[src/rtl/vend_pkg.sv]
// Shared types and helpers for the vending transaction sequencer.
package vend_pkg;

    typedef enum logic [1:0] {
        IDLE    = 2'd0,
        COLLECT = 2'd1,
        VEND    = 2'd2,
        PAYOUT  = 2'd3
    } vend_state_e;

    localparam int COIN1_VAL = 1;
    localparam int COIN2_VAL = 2;

    // Credit peaks at PRICE+2 (PRICE-1 held, plus a 3-unit double-coin cycle).
    function automatic int credit_width(input int price);
        return $clog2(price + 3);
    endfunction

endpackage

[src/rtl/vend_idle_timer.sv]
// Counts idle cycles while credit is held; flags expiry at IDLE_TIMEOUT-1.
module vend_idle_timer #(
    parameter int IDLE_TIMEOUT = 1000
) (
    input  logic clock,
    input  logic reset,
    input  logic clear,
    input  logic enable,
    output logic expired
);

    localparam int TW = (IDLE_TIMEOUT > 2) ? $clog2(IDLE_TIMEOUT) : 1;
    localparam logic [TW-1:0] LAST = TW'(IDLE_TIMEOUT - 1);

    logic [TW-1:0] count_q, count_d;

    assign expired = enable && (count_q == LAST);

    always_comb begin
        count_d = count_q;
        if (clear) begin
            count_d = '0;
        end else if (enable && !expired) begin
            count_d = count_q + TW'(1);
        end
    end

    always_ff @(posedge clock) begin
        if (reset) begin
            count_q <= '0;
        end else begin
            count_q <= count_d;
        end
    end

endmodule

[src/rtl/vend_sequencer.sv]
// Coin-operated vend controller: credit collection, motor handshake,
// coin-by-coin change payout, cancel and idle-timeout refunds.
module vend_sequencer
    import vend_pkg::*;
#(
    parameter int PRICE        = 3,
    parameter int IDLE_TIMEOUT = 1000,
    parameter int CREDIT_W     = 5
) (
    input  logic                clock,
    input  logic                reset,
    input  logic                coin_1,
    input  logic                coin_2,
    input  logic                cancel,
    output logic                vend_req,
    input  logic                vend_ack,
    output logic                pay_req,
    output logic                pay_sel,
    input  logic                pay_ack,
    output logic                coin_reject,
    output logic [CREDIT_W-1:0] credit,
    output logic                busy,
    output logic                sale_done
);

    if (CREDIT_W < credit_width(PRICE)) begin : g_bad_width
        $error("vend_sequencer: CREDIT_W too narrow to hold PRICE+2");
    end
    if (PRICE < 1 || PRICE > 15) begin : g_bad_price
        $error("vend_sequencer: PRICE must be 1..15");
    end
    if (IDLE_TIMEOUT < 2 || IDLE_TIMEOUT > 65535) begin : g_bad_timeout
        $error("vend_sequencer: IDLE_TIMEOUT must be 2..65535");
    end

    localparam logic [CREDIT_W-1:0] PRICE_C = CREDIT_W'(PRICE);

    vend_state_e         state_q, state_d;
    logic [CREDIT_W-1:0] credit_q, credit_d;
    logic [CREDIT_W-1:0] change_q, change_d;
    logic                vended_q, vended_d;
    logic                vend_req_q, vend_req_d;
    logic                pay_req_q, pay_req_d;
    logic                pay_sel_q, pay_sel_d;
    logic                coin_reject_q, coin_reject_d;
    logic                busy_q, busy_d;
    logic                sale_done_q, sale_done_d;

    logic [CREDIT_W-1:0] coin_val, credit_n;
    logic                coin_any;
    logic                tmr_clear, tmr_enable, tmr_expired;

    assign coin_any = coin_1 | coin_2;
    assign coin_val = (coin_1 ? CREDIT_W'(COIN1_VAL) : '0)
                    + (coin_2 ? CREDIT_W'(COIN2_VAL) : '0);
    assign credit_n = credit_q + coin_val;

    assign tmr_enable = (state_q == COLLECT) && !coin_any;
    assign tmr_clear  = (state_q != COLLECT) || coin_any;

    vend_idle_timer #(
        .IDLE_TIMEOUT(IDLE_TIMEOUT)
    ) u_idle_timer (
        .clock  (clock),
        .reset  (reset),
        .clear  (tmr_clear),
        .enable (tmr_enable),
        .expired(tmr_expired)
    );

    always_comb begin
        state_d       = state_q;
        credit_d      = credit_q;
        change_d      = change_q;
        vended_d      = vended_q;
        coin_reject_d = 1'b0;
        sale_done_d   = 1'b0;

        unique case (state_q)
            IDLE, COLLECT: begin
                if (coin_any) begin
                    if (credit_n >= PRICE_C) begin
                        state_d  = VEND;
                        change_d = credit_n - PRICE_C;
                        credit_d = '0;
                        vended_d = 1'b0;
                    end else begin
                        state_d  = COLLECT;
                        credit_d = credit_n;
                    end
                end else if (state_q == COLLECT && (cancel || tmr_expired)) begin
                    // Refund path reuses the payout engine without a sale.
                    state_d  = PAYOUT;
                    change_d = credit_q;
                    credit_d = '0;
                    vended_d = 1'b0;
                end
            end
            VEND: begin
                coin_reject_d = coin_any;
                if (vend_ack) begin
                    if (change_q != '0) begin
                        state_d  = PAYOUT;
                        vended_d = 1'b1;
                    end else begin
                        state_d     = IDLE;
                        sale_done_d = 1'b1;
                    end
                end
            end
            PAYOUT: begin
                coin_reject_d = coin_any;
                if (pay_ack) begin
                    change_d = change_q - ((change_q >= CREDIT_W'(2)) ? CREDIT_W'(2)
                                                                      : CREDIT_W'(1));
                    if (change_d == '0) begin
                        state_d     = IDLE;
                        sale_done_d = vended_q;
                    end
                end
            end
            default: state_d = IDLE;
        endcase

        vend_req_d = (state_d == VEND);
        pay_req_d  = (state_d == PAYOUT);
        pay_sel_d  = (state_d == PAYOUT) && (change_d >= CREDIT_W'(2));
        busy_d     = (state_d == VEND) || (state_d == PAYOUT);
    end

    always_ff @(posedge clock) begin
        if (reset) begin
            state_q       <= IDLE;
            credit_q      <= '0;
            change_q      <= '0;
            vended_q      <= 1'b0;
            vend_req_q    <= 1'b0;
            pay_req_q     <= 1'b0;
            pay_sel_q     <= 1'b0;
            coin_reject_q <= 1'b0;
            busy_q        <= 1'b0;
            sale_done_q   <= 1'b0;
        end else begin
            state_q       <= state_d;
            credit_q      <= credit_d;
            change_q      <= change_d;
            vended_q      <= vended_d;
            vend_req_q    <= vend_req_d;
            pay_req_q     <= pay_req_d;
            pay_sel_q     <= pay_sel_d;
            coin_reject_q <= coin_reject_d;
            busy_q        <= busy_d;
            sale_done_q   <= sale_done_d;
        end
    end

    assign vend_req    = vend_req_q;
    assign pay_req     = pay_req_q;
    assign pay_sel     = pay_sel_q;
    assign coin_reject = coin_reject_q;
    assign credit      = credit_q;
    assign busy        = busy_q;
    assign sale_done   = sale_done_q;

endmodule
[config.mk]
export PLATFORM = ihp-sg13g2
export DESIGN_NAME = vend_sequencer
export DESIGN_NICKNAME = d
export VERILOG_FILES = /design/src/rtl/vend_pkg.sv /design/src/rtl/vend_idle_timer.sv /design/src/rtl/vend_sequencer.sv
export SDC_FILE = /design/constraint.sdc
export NUM_CORES = 1
export LEC_CHECK = 0
export ABC_CLOCK_PERIOD_IN_PS = 1100
export BUFFER_PORTS_ARGS = -buffer_cell sg13g2_buf_2
export CAP_MARGIN = 25
export CORE_ASPECT_RATIO = 0.6
export CORE_MARGIN = 20
export CORE_UTILIZATION = 30
export DETAILED_ROUTE_END_ITERATION = 7
export GPL_TIMING_DRIVEN = 0
export HOLD_SLACK_MARGIN = 0.08
export PLACE_DENSITY = 0.46
export SYNTH_ARGS = -nofsm -noshare
export SYNTH_HDL_FRONTEND = slang
export SYNTH_SLANG_ARGS = --single-unit
[constraint.sdc]
create_clock -name clock -period 1.1 [get_ports clock]
set_input_delay 0.165 -clock clock [delete_from_list [all_inputs] [get_ports clock]]
set_output_delay 0.165 -clock clock [all_outputs]
set_load 0.01 [all_outputs]
Word level (Yosys, flattened, before mapping):

Cells that the tools add are included.

* register bits: 29
* input port bits: 7
* output and inout bits: 11
* logic and storage cells: 83

* add/sub/neg operators: 5
* magnitude comparators: 3
* equality and inequality tests: 11
* muxes and demuxes: 30
* bitwise gates (word level): 2
* reduce and logical (&&, ||, !) cells: 21

Operator list (count)
* 5-bit 2-to-1 mux: 7
* 2-bit 2-to-1 mux: 9
* 5-bit by 2-bit greater-or-equal comparator with 1-bit output, second input constant: 3
* 10-bit by 1-bit adder with 10-bit output, second input constant: 1
* 10-bit == test, second input constant: 1
* 1-bit 2-to-1 mux: 10
* 5-bit case mux with 2 select lines: 1
* 2-bit == test, second input constant: 4
* 2-bit OR reduction: 4
* 3-bit != test, second input constant: 2
* 2-bit case mux with 3 select lines: 1
* 5-bit by 3-bit adder with 5-bit output: 1
* 1-bit logical AND: 5
* 5-bit zero test: 1
* 5-bit AND reduction: 1
* 5-bit nonzero test: 1
* 5-bit by 2-bit subtractor with 5-bit output: 1
* 5-bit by 2-bit subtractor with 5-bit output, second input constant: 1
* 2-bit != test, second input constant: 2
* 1-bit case mux with 2 select lines: 2
* 2-bit nonzero test: 2
* 1-bit by 2-bit adder with 3-bit output: 1
* 1-bit logical OR: 3
* 2-bit by 1-bit == test with 1-bit output, second input constant: 1
* other kinds (6): 7

Longest topological paths before layout:

Gate-level depths: netlist of run 1.

* word-level depth: 11
* gate-level depth with buffers: 7
* mapped depth without buffers: 6

Modules after synthesis:

A second synthesis of run 1 with hierarchy kept.

* cell total of the unflattened synthesis: 177
* area, all modules: 2696.1 sq um

By module, submodules not included
* vend_sequencer: instances 1, cells an instance 112, area each 1654.6 sq um, sequential area each 734.8 sq um
* vend_idle_timer: instances 1, cells an instance 65, area each 1041.5 sq um, sequential area each 489.9 sq um

Worst setup path before layout of run 1:

Ideal clock, no wire load.

* path kind: register to register
* from: register u_idle_timer.count_q[6]
* to: register change_q[0]
* arrival: 0.977 ns
* data required time: 0.962 ns
* setup slack: -0.016 ns
* stages on the path, launching flop included: 6
* clock period less this slack: 1.116 ns
* path through: dfrbpq_1 nand4_1 nor4_1 o21ai_1 and4_1 a221oi_1

* longest elaborated chain between the ends: 7

Ends and longest elaborated chain
* start, declared: RTL line vend_idle_timer.sv:15 `logic [TW-1:0] count_q, count_d;`
* start signal, assigned: RTL line vend_idle_timer.sv:32 `count_q <= count_d;`
* 10-bit == test: RTL line vend_idle_timer.sv:17 `assign expired = enable && (count_q == LAST);`
* 1-bit logical AND: RTL line vend_idle_timer.sv:17
* 1-bit logical OR: RTL line vend_sequencer.sv:91 `end else if (state_q == COLLECT && (cancel || tmr_expired)) begin`
* 1-bit logical AND: RTL line vend_sequencer.sv:91
* 5-bit 2-to-1 mux: RTL line vend_sequencer.sv:91
* 5-bit 2-to-1 mux: RTL line vend_sequencer.sv:81 `if (coin_any) begin`
* 5-bit case mux with 2 select lines: RTL line vend_sequencer.sv:79 `unique case (state_q)`
* end signal, assigned: RTL line vend_sequencer.sv:146 `change_q <= change_d;`
* end, declared: RTL line vend_sequencer.sv:40 `logic [CREDIT_W-1:0] change_q, change_d;`

Every way passes these cells.
A chain may end at the register's enable or synchronous reset.

Worst setup path after layout of run 1:

* from: register u_idle_timer.count_q[7]
* to: register pay_sel_q (netlist: pay_sel)

* longest elaborated chain between the ends: 9
* elaborated cells on any way between the ends: 13

Ends and longest elaborated chain
* 10-bit == test (*): RTL line vend_idle_timer.sv:17
* 1-bit logical AND (*): RTL line vend_idle_timer.sv:17
* 1-bit logical OR (*): RTL line vend_sequencer.sv:91
* 1-bit logical AND (*): RTL line vend_sequencer.sv:91
* 5-bit 2-to-1 mux / 2-bit 2-to-1 mux (equally long branches): RTL line vend_sequencer.sv:91
* 5-bit 2-to-1 mux / 2-bit 2-to-1 mux (equally long branches): RTL line vend_sequencer.sv:81
* 5-bit case mux with 2 select lines / 2-bit case mux with 3 select lines (equally long branches): RTL line vend_sequencer.sv:79
* 5-bit by 2-bit greater-or-equal comparator with 1-bit output / 2-bit == test (equally long branches): RTL line vend_sequencer.sv:127 `pay_sel_d = (state_d == PAYOUT) && (change_d >= CREDIT_W'(2));`
* 1-bit logical AND (*): RTL line vend_sequencer.sv:127
* end signal, assigned: RTL line vend_sequencer.sv:150 `pay_sel_q <= pay_sel_d;`
* end, declared: RTL line vend_sequencer.sv:44 `logic pay_sel_q, pay_sel_d;`

Every way passes the cells marked *; elsewhere a longest branch is shown, timed or not.

==> flow_metrics.tcl, run 1 <==
set metrics [dict create \
    worstPathMaxFanout 3 \
    setup_viol 13 \
    required_ps 1140 \
    grt_pass1_vias 1451 \
    synth_seq_cells 25 \
    synthToLayoutAreaGrowth_pct 31.8 \
    clk_pin_slew_ps 60 \
    clk_latency_ps 200 \
    fillCellCount 527 \
    cap_viol_max_count 0 \
    cp_cell_sequence "nand4_1, nor4_2, o21ai_1, a21o_1, a221oi_1" \
    synth_area_mm2 0.00263 \
    drive_above_1_share 0.250 \
    critPathTopFamily "simple AND/OR/NAND/NOR gates" \
    yosys.area.top_type "dfrbpq_1" \
    start_util 0.321 \
    cts_tree "built" \
    endpoint_kind "flip-flop" \
    whs_path_depth 3 \
    crit_arrival_ps 1230 \
    fin_skew_ps 11.7 \
    antenna_cells 0 \
    cp.buffers_inverters 0 \
    avgViaCountPerCell 5.32 \
    post-dp-hpwl_um 3870 \
    synthTopCellsByArea "dfrbpq_1 47%, nor2_1 6.3%, a21oi_1 3.4%" \
    netlist.area_leader.share 0.465 \
    metal4_length_um 123 \
    drv_slew 0 \
    failed_checks "negative setup slack" \
    grt.total_usage 0.0419 \
    synth_cell_types 30 \
    r2r_setup_slack_ps -80 \
    cts_hold_buf 0 \
    vias 1363 \
    hp-start "reset" \
    fin_crit_ps 1180 \
    wl_metal3_um 2790 \
    yosysSeqAreaShare 0.465 \
    cts_buffers 5 \
    num_rows 18 \
    root_buffer "buf_4" \
    wl_per_cell_um 21.4 \
    ir_worst_vdd_mv 5.26 \
    cts_sinks 25 \
    fmaxAchievable_mhz 845 \
    max_stage_delay_ps 250 \
    dieWidth_um 161 \
    metal2Wirelength_um 2560 \
    finalHoldViolations 0 \
    fin_crit_sh 1.08 \
    clockBufferDepth 2 \
    grt_max_degree 9 \
    fin_ws_ps -83.0 \
    p_leak_uw 0.307 \
    ios 18 \
    setup-tns-final_ps -576 \
    timing.rr.end "pay_sel$_SDFF_PP0_" \
    slew-limit-headroom 0.908 \
    dr.pass1.iters 4 \
    min_path_type "in2reg" \
    netlist_instances 169 \
    htree_levels 2 \
    die_h_um 113 \
    antenna_found_initial 0 \
    tightest_slew_ps 229 \
    drt_wl_total_um 5470 \
    core_mm2 0.00820 \
    drc 0 \
    drt_iter0_drc 46 \
    r2r-start "u_idle_timer.count_q[7]$_SDFFE_PP0P_" \
    ys_warn_count 1 \
    gp_congestion 0.504 \
    min_to "state_q[0]$_SDFF_PP0_" \
    r2r.worst_path.cells 5 \
    status "complete, but fails checks" \
    overflow 0 \
    holdWs_ps 176 \
    drv_fanout 0 \
    dieArea_mm2 0.0181 \
    rsz0062_at_grt "yes" \
    grt_pass1_wl_um 8700 \
    cp_slowest_cell "nor4_2" \
    layout.nets 262 \
    port_buffers 14 \
    cp-start-kind "flip-flop" \
    crit_type "reg2reg" \
    synth_flop_cell "dfrbpq_1" \
    tap_cells 0 \
    antenna_left 0 \
    powerDensity_mw_per_mm2 559 \
    syn_avg_cell_area_um2 15.6 \
]
## cells in the final DEF, fill, tap and decap left out, types with 3 or more instances in the layout
| cell | netlist | routed |
|---|---|---|
| nand4_1 | 7 | 7 |
| tielo | 1 | 3 |
| xnor2_1 | 3 | 3 |
| nor2_1 | 23 | 20 |
| nand2b_1 | 7 | 6 |
| a21oi_1 | 10 | 9 |
| buf_8 | 0 | 3 |
| and2_1 | 4 | 4 |
| nor3_1 | 7 | 5 |
| buf_2 | 0 | 23 |
| dfrbpq_2 | 0 | 14 |
| o21ai_1 | 9 | 9 |
| and4_1 | 3 | 3 |
| nor4_2 | 2 | 4 |
| buf_1 | 4 | 32 |
| a21o_1 | 3 | 3 |
| tiehi | 1 | 25 |
| nor2_2 | 0 | 3 |
| dfrbpq_1 | 25 | 11 |
| buf_4 | 4 | 8 |
| xor2_1 | 5 | 5 |
| inv_1 | 9 | 12 |
| or2_1 | 4 | 4 |
| nand2_1 | 8 | 7 |
| nand3_1 | 8 | 8 |
| a221oi_1 | 5 | 5 |
| nor2b_1 | 5 | 4 |
## tightest hold or removal path, cell delays in order
cell    delay (ps)
buf_2           60
buf_4           90
nor2_1          30
## metal layers
| layer | vias to the layer above | share of wire | track usage |
|---|---|---|---|
| Metal1 | 751 | - | - |
| Metal2 | 593 | 0.47 | 0.0893 |
| Metal3 | 19 | 0.51 | 0.0786 |
| Metal4 | 0 | 0.022 | 0.000777 |
| Metal5 | - | 0 | 0 |
## per-stage QoR
step,utilization,setup slack (ps),power [uW],instances,area (um^2)
CTS,0.410,-67.4,1950,249,3360
finish,0.423,-83.0,1940,256,3470
floorplan,-,-9.09,1450,195,2830
global placement,0.360,-357,1520,209,2950
detailed placement,0.364,-353,1530,213,2980
global route,0.423,-157,2020,256,3470
## cells in the mapped netlist (5+ instances only)
| cell | count |
|---|---|
| dfrbpq_1 | 25 |
| nor2_1 | 23 |
| a21oi_1 | 10 |
| inv_1 | 9 |
| o21ai_1 | 9 |
| nand2_1 | 8 |
| nand3_1 | 8 |
| nand2b_1 | 7 |
| nand4_1 | 7 |
| nor3_1 | 7 |
| a221oi_1 | 5 |
| nor2b_1 | 5 |
| xor2_1 | 5 |
## flip-flops by register name (all words and copies together), names as in the netlist
register	count
coin_reject	1
pay_sel	1
sale_done	1
change_q	5
vend_req	1
credit	2
busy	1
state_q	1
pay_req	1
u_idle_timer.count_q	10
vended_q	1
## cells by family (layout without fill, tap and decap cells)
| logic type | count (synthesis) | after routing | synth area share |
|---|---|---|---|
| buffers and inverters | 18 | 79 | 0.0544 |
| XOR/XNOR | 8 | 8 | 0.0441 |
| AND/OR/NAND/NOR | 85 | 85 | 0.301 |
| AO/OA/AOI/OAI | 29 | 29 | 0.116 |
| multiplexers | 2 | 2 | 0.0138 |
| other | 2 | 28 | 0.00551 |
| flip-flops | 25 | 25 | 0.465 |
## power breakdown
| part | internal (uW) | switching, uW |
|---|---|---|
| Clock | 177 | 208 |
| Combinational | 117 | 141 |
| Sequential | 1280 | 22.2 |
| Total | 1570 | 371 |
## layout make-up
type,count,area (um^2),share of cell area
Buffer,5,50.8,0.0146
Multi-Input combinational cell,124,1320,0.380
Inverter,10,56.2,0.0162
Clock inverter,3,16.3,0.00470
Timing Repair Buffer,56,504,0.145
Sequential cell,25,1250,0.360
Clock buffer,5,72.6,0.0209
Tie cell,28,203,0.0585
## how the worst max path moves through the flow
stage | start | to | slack (ps) | cells after the start
floorplan | u_idle_timer.count_q[7]$_SDFFE_PP0P_ | change_q[0]$_SDFF_PP0_ | -9 | 5
CTS | u_idle_timer.count_q[0]$_SDFFE_PP0P_ | pay_sel$_SDFF_PP0_ | -70 | 5
finish | u_idle_timer.count_q[7]$_SDFFE_PP0P_ | pay_sel$_SDFF_PP0_ | -80 | 5
global placement | u_idle_timer.count_q[7]$_SDFFE_PP0P_ | change_q[0]$_SDFF_PP0_ | -360 | 5
detailed placement | u_idle_timer.count_q[7]$_SDFFE_PP0P_ | change_q[0]$_SDFF_PP0_ | -350 | 5
global route | u_idle_timer.count_q[7]$_SDFFE_PP0P_ | pay_sel$_SDFF_PP0_ | -160 | 5
## what timing repair did
item | in CTS | in global routing
pin swaps | 19 | 23
setup buffers | 30 | 14
endpoints found under the setup margin | 24 | 23
resized for setup | 23 | 16
Note: power is estimated with default switching activity, not from simulation.
==> run 2, diff against run 1 <==
--- a/config.mk
+++ b/config.mk
@@ -5,6 +5,7 @@
 export SDC_FILE = /design/constraint.sdc
 export NUM_CORES = 1
 export LEC_CHECK = 0
+export ABC_AREA = 1
 export ABC_CLOCK_PERIOD_IN_PS = 1100
 export BUFFER_PORTS_ARGS = -buffer_cell sg13g2_buf_2
 export CAP_MARGIN = 25
==> run 2 against run 1 <==
The run still ends with negative setup slack unresolved; non-clock buffer count up 9; sequential share of layout area down 0.85 points; total power up 8.1%; maximum frequency down 5.0%; clock power up 3%; routed wire length down 5.8%; combinational power up 44%; die area down 3.1%; critical endpoint unchanged; largest power group unchanged.
==> flow_metrics.tcl, run 2 <==
set metrics [dict create \
    status "complete, but fails checks" \
    failed_checks "negative setup slack" \
    fin_skew_ps 7.90 \
    dieWidth_um 158 \
    dieArea_mm2 0.0175 \
    fin_crit_sh 1.13 \
    endpoint_kind "flip-flop" \
    fillCellCount 530 \
    yosysSeqAreaShare 0.487 \
    p_sw_frac 0.223 \
    powerDensity_mw_per_mm2 595 \
    metal4_usage 0 \
    crit_type "reg2reg" \
    netlist_instances 181 \
    grt_max_degree 9 \
    yosys.area.top_type "dfrbpq_1" \
    num_rows 18 \
    drc 0 \
    drive_above_1_share 0.351 \
    avgViaCountPerCell 4.85 \
    synthToLayoutAreaGrowth_pct 40.3 \
    syn_avg_cell_area_um2 13.9 \
    slew-limit-headroom 0.933 \
    vias 1367 \
    synth_flop_cell "dfrbpq_1" \
    fin_crit_ps 1250 \
    final_common_cell "buf_1" \
    cts_sinks 25 \
    synth_common_cells "31 x nand2_1, 26 x nor2_1, 25 x dfrbpq_1" \
    p_leak_uw 0.287 \
    setup_viol 14 \
    ir_worst_vdd_mv 12.7 \
    min_path_type "in2reg" \
    tightest_slew_ps 167 \
    synthTopCellsByArea "dfrbpq_1 49%, nand2_1 8.9%, nor2_1 7.5%" \
    dp.cells 222 \
    worstPathMaxFanout 5 \
    grt_pass1_wl_um 8420 \
    layout_common_cells "46 x buf_1, 25 x tiehi, 23 x nand2_2, 22 x buf_2, 18 x inv_1" \
    antenna_found_initial 0 \
    htree_levels 2 \
    gr-usage-metal2 0.0920 \
    drt_iter0_drc 40 \
    clockBufferDepth 2 \
    finalHoldViolations 0 \
    fmaxAchievable_mhz 803 \
    clk_pin_slew_ps 50 \
    core_mm2 0.00800 \
    drv_slew 0 \
    cts_hold_buf 0 \
    required_ps 1190 \
    stdcell_area_mm2 0.00353 \
    fin_ws_ps -145 \
    cts_buffers 5 \
    p_sw_uw 468 \
    cts_tree "built" \
    post-dp-hpwl_um 3460 \
    grt_pass1_vias 1507 \
    synth_area_mm2 0.00251 \
    crit_arrival_ps 1330 \
    grt.total_usage 0.0432 \
    root_buffer "buf_4" \
    overflow 0 \
    clk_latency_ps 200 \
    drv_fanout 0 \
    ios 18 \
    layout.cells.non_filler 282 \
    start_util 0.314 \
    rsz0062_at_grt "yes" \
    dpl_cell_area_mm2 0.00284 \
    dr.pass1.iters 4 \
    layout.nets 288 \
    wl_per_cell_um 18.3 \
    port_buffers 14 \
    netlist.area_leader.share 0.487 \
    yosysMostFrequentCell "nand2_1" \
    power_frac_seq 0.634 \
    drt_wl_total_um 5160 \
    p_comb_frac 0.177 \
    top_register "u_idle_timer.count_q" \
    cap_viol_max_count 0 \
    antenna_left 0 \
    gp_congestion 0.488 \
    synth_cell_types 26 \
    ys_warn_count 1 \
    cp-start-kind "flip-flop" \
    clkPwrFrac 0.189 \
    top_usage_layer "Metal2" \
    tap_cells 0 \
    internal_power_uw 1630 \
    globalRoutemetal3Util 0.0813 \
    die_h_um 111 \
    synth_seq_cells 25 \
    largest_register_ffs 10 \
    antenna_cells 0 \
]
==> run 2: power groups by stage <==
stage          sequential, uW  combinational, uW  clock, uW
2_1_floorplan            1350                173          0
3_3_place_gp             1350                258          0
3_5_place_dp             1350                255          0
4_1_cts                  1330                321        421
5_1_grt                  1330                414        462
6_report                 1330                372        397
==> run 2: metal layers <==
layer   vias to the layer above  share of wire  wire length, um
Metal1                      770              -                -
Metal2                      583           0.48             2470
Metal3                       14           0.51             2630
Metal4                        0          0.011               58
Metal5                        -              0                0
==> run 2: final cells by class <==
cell class                      count  area (um^2)  area share
Buffer                              3         21.8     0.00617
Clock buffer                        5         72.6      0.0206
Clock inverter                      3         16.3     0.00463
Inverter                           24          158      0.0447
Multi-Input combinational cell    127         1270       0.359
Sequential cell                    25         1240       0.352
Tie cell                           28          203      0.0576
Timing Repair Buffer               67          550       0.156
==> run 2: through the flow <==
step                setup TNS (ps)  hold slack, ps  utilization  setup WS [ps]  total power, uW
detailed placement           -2450             282        0.356           -335             1610
global placement             -2290             285        0.355           -314             1610
finish                        -830             153        0.441           -145             2100
global route                 -2620             154        0.441           -263             2210
CTS                          -1210             142        0.423           -136             2070
floorplan                    -65.7             218            -          -35.2             1520
==> run 2: final timing paths <==
kind	startpoint	endpoint	slack (ps)	cells after the start
hold reg to reg	vended_q$_SDFFE_PP0P_	vended_q$_SDFFE_PP0P_	320	2
setup / recovery	u_idle_timer.count_q[2]$_SDFFE_PP0P_	pay_sel$_SDFF_PP0_	-150	10
setup reg to reg	u_idle_timer.count_q[2]$_SDFFE_PP0P_	pay_sel$_SDFF_PP0_	-150	10
hold / removal	reset	credit[0]$_SDFFE_PP0P_	150	2
==> run 2: timing repair <==
item	4_1_cts	5_1_grt
setup buffers	50	18
gates resized for setup	26	34
setup endpoints to repair	14	24
pin swaps	19	20
gates cloned	0	0
==> run 2: kinds of logic (layout without fill, tap and decap cells) <==
family,after synthesis,count (layout),share of synthesized area
buf+inv,27,102,0.0671
compound gates,20,20,0.0750
flops,25,25,0.487
other cells,2,28,0.00577
simple gates,106,106,0.359
xor+xnor,1,1,0.00577
==> run 2: worst max-delay path, cell delays in order (launching register included) <==
cell	delay, ps
dfrbpq_1	190
nand3_1	160
nor2_2	90
nand3_1	110
nand3_1	90
nand3_1	90
buf_4	110
a22oi_1	130
nand2_2	80
nor2b_2	50
nor2b_2	30
==> run 3, diff against run 2 <==
--- a/config.mk
+++ b/config.mk
@@ -7,15 +7,15 @@
 export LEC_CHECK = 0
 export ABC_AREA = 1
 export ABC_CLOCK_PERIOD_IN_PS = 1100
-export BUFFER_PORTS_ARGS = -buffer_cell sg13g2_buf_2
 export CAP_MARGIN = 25
 export CORE_ASPECT_RATIO = 0.6
 export CORE_MARGIN = 20
 export CORE_UTILIZATION = 30
 export DETAILED_ROUTE_END_ITERATION = 7
+export DONT_BUFFER_PORTS = 1
 export GPL_TIMING_DRIVEN = 0
 export HOLD_SLACK_MARGIN = 0.08
-export PLACE_DENSITY = 0.46
+export PLACE_DENSITY = 0.43
 export SYNTH_ARGS = -nofsm -noshare
 export SYNTH_HDL_FRONTEND = slang
 export SYNTH_SLANG_ARGS = --single-unit
==> run 3 against run 2 <==
The flow still finishes with violations (negative setup slack); routed wire length increased by 7.1%; global-route usage grew 0.069 points; worst setup slack lost 78 ps; total power fell by 2.7%; combinational power is 18% lower; maximum frequency down 5.9%; via count decreased by 1.1%; clock-buffer cell count unchanged; clock power shrank 3%; critical endpoint unchanged; largest cell class is now sequential cells.
==> flow_metrics.tcl, run 3 (same netlist as run 2, synthesis figures left out) <==
set metrics [dict create \
    drive_above_1_share 0.288 \
    gp_congestion 0.490 \
    htree_levels 2 \
    power_frac_seq 0.661 \
    drc 0 \
    drt_wl_total_um 5520 \
    dpl_cell_area_mm2 0.00272 \
    cts_buffers 5 \
    fillCellCount 525 \
    crit_type "reg2reg" \
    dr.pass1.iters 4 \
    cp_slowest_cell "dfrbpq_1" \
    required_ps 1180 \
    routed.top_layer "Metal4" \
    grt.total_usage 0.0439 \
    cts_sinks 25 \
    root_buffer "buf_4" \
    avgViaCountPerCell 4.99 \
    crit_start "u_idle_timer.count_q[5]$_SDFFE_PP0P_" \
    overflow 0 \
    antenna_found_initial 0 \
    r2r-start "u_idle_timer.count_q[5]$_SDFFE_PP0P_" \
    metal2Wirelength_um 2820 \
    status "complete, but fails checks" \
    post-dp-hpwl_um 3610 \
    drv_slew 0 \
    num_rows 18 \
    metal4_length_um 74 \
    crit_arrival_ps 1410 \
    final_common_cell "buf_1" \
    antenna_left 0 \
    finalHoldViolations 0 \
    largest_register_ffs 10 \
    start_util 0.314 \
    clk_pin_slew_ps 50 \
    clk_latency_ps 200 \
    slew-limit-headroom 0.926 \
    port_buffers 0 \
    stdcell_area_mm2 0.00342 \
    final_util 0.428 \
    max_stage_delay_ps 220 \
    fin_crit_sh 1.20 \
    tightest_slew_ps 185 \
    min_path_type "in2reg" \
    internal_power_uw 1610 \
    cts_tree "built" \
    setup_viol 21 \
    grt_max_degree 9 \
    fin_ws_ps -223 \
    worstPathMaxFanout 5 \
    fin_skew_ps 9.20 \
    fmaxAchievable_mhz 756 \
    p_sw_uw 436 \
    synthToLayoutAreaGrowth_pct 36.1 \
    finalPower_uw 2040 \
    endpoint_kind "flip-flop" \
    wl_per_cell_um 20.4 \
    die_h_um 111 \
    p_comb_frac 0.150 \
    tap_cells 0 \
    layout.nets 277 \
    cpMostUsedCell "nand3_1" \
    layout_common_cells "49 x buf_1, 25 x tiehi, 20 x nand2_1, 18 x inv_1, 17 x nor2_1" \
    grt_pass1_wl_um 8680 \
    antenna_cells 0 \
    setup-tns-final_ps -2240 \
    dieWidth_um 158 \
    grt_pass1_vias 1433 \
    rsz0062_at_grt "yes" \
    clkPwrFrac 0.190 \
    top_register "u_idle_timer.count_q" \
    p_leak_uw 0.295 \
    powerDensity_mw_per_mm2 597 \
    cp-start-kind "flip-flop" \
    cp_cell_sequence "nand3_1, nor2_2, nand3_1, nand3_1, nand3_1, buf_4, nand2_2, nand2b_2, nor2_2, nand2_2, nor2b_2, nor2b_2" \
    cap_viol_max_count 0 \
    drt_iter0_drc 54 \
    ir_worst_vdd_mv 6.48 \
    hp-start "vend_ack" \
    fin_crit_ps 1320 \
    core_mm2 0.00800 \
    failed_checks "negative setup slack" \
    drv_fanout 0 \
    vias 1352 \
    p_sw_frac 0.213 \
    dieArea_mm2 0.0175 \
    wl_metal3_um 2630 \
    clockBufferDepth 2 \
    ios 18 \
]
## run 3: cell count changes in the layout (fill, tap and decap cells not counted), sizes merged
cell and change:
buf -12, dlygate4sd3 +1
## run 3: what timing repair did
| action | 4_1_cts | 5_1_grt |
|---|---|---|
| hold endpoints to repair | 7 | 0 |
| gates resized for setup | 30 | 26 |
| pin swaps | 20 | 18 |
| hold buffers | 1 | 0 |
| endpoints found under the setup margin | 15 | 24 |
| setup buffers | 52 | 20 |
| cloned | 0 | 0 |
## run 3: metal layers
metal   GRT usage  vias up
Metal4          0        0
Metal5          0        -
Metal1          -      744
Metal3     0.0772       13
Metal2      0.100      595
## run 3: per-stage QoR
step / cells / hold slack (ps) / setup slack (ps)
final: 271 / 111 / -223
after detailed placement: 208 / 224 / -415
after global placement: 207 / 224 / -355
after floorplan: 207 / 218 / -35.2
after global routing: 271 / 92.3 / -345
after CTS: 267 / 106 / -170
## run 3: layout make-up
type / count / area (um^2) / share of cell area
clock buffers: 5 / 72.6 / 0.0212
plain buffers: 3 / 21.8 / 0.00636
repair buffers: 56 / 466 / 0.136
inverters: 24 / 158 / 0.0461
clock inverters: 3 / 16.3 / 0.00477
tie cells: 28 / 203 / 0.0594
multi-input cells: 127 / 1240 / 0.362
flip-flops and latches: 25 / 1240 / 0.364
## run 3: worst paths after layout
kind | endpoint | slack [ps] | depth (start not counted)
max | pay_sel$_SDFF_PP0_ | -220 | 12
min | sale_done$_SDFF_PP0_ | 110 | 2
max reg2reg | pay_sel$_SDFF_PP0_ | -220 | 12
min reg2reg | u_idle_timer.count_q[2]$_SDFFE_PP0P_ | 310 | 2
## run 3: power groups by stage
stage	combinational [uW]	sequential (uW)	clock, uW
5_1_grt	347	1360	444
3_5_place_dp	215	1370	0
6_report	306	1350	387
2_1_floorplan	173	1350	0
3_3_place_gp	213	1360	0
4_1_cts	270	1350	407
## run 3: critical path: cells and delay by family (launching register included)
| family | cells | cell delay (ps) |
|---|---|---|
| buffers and inverters | 1 | 120 |
| AND/OR/NAND/NOR | 11 | 880 |
| flip-flops | 1 | 220 |
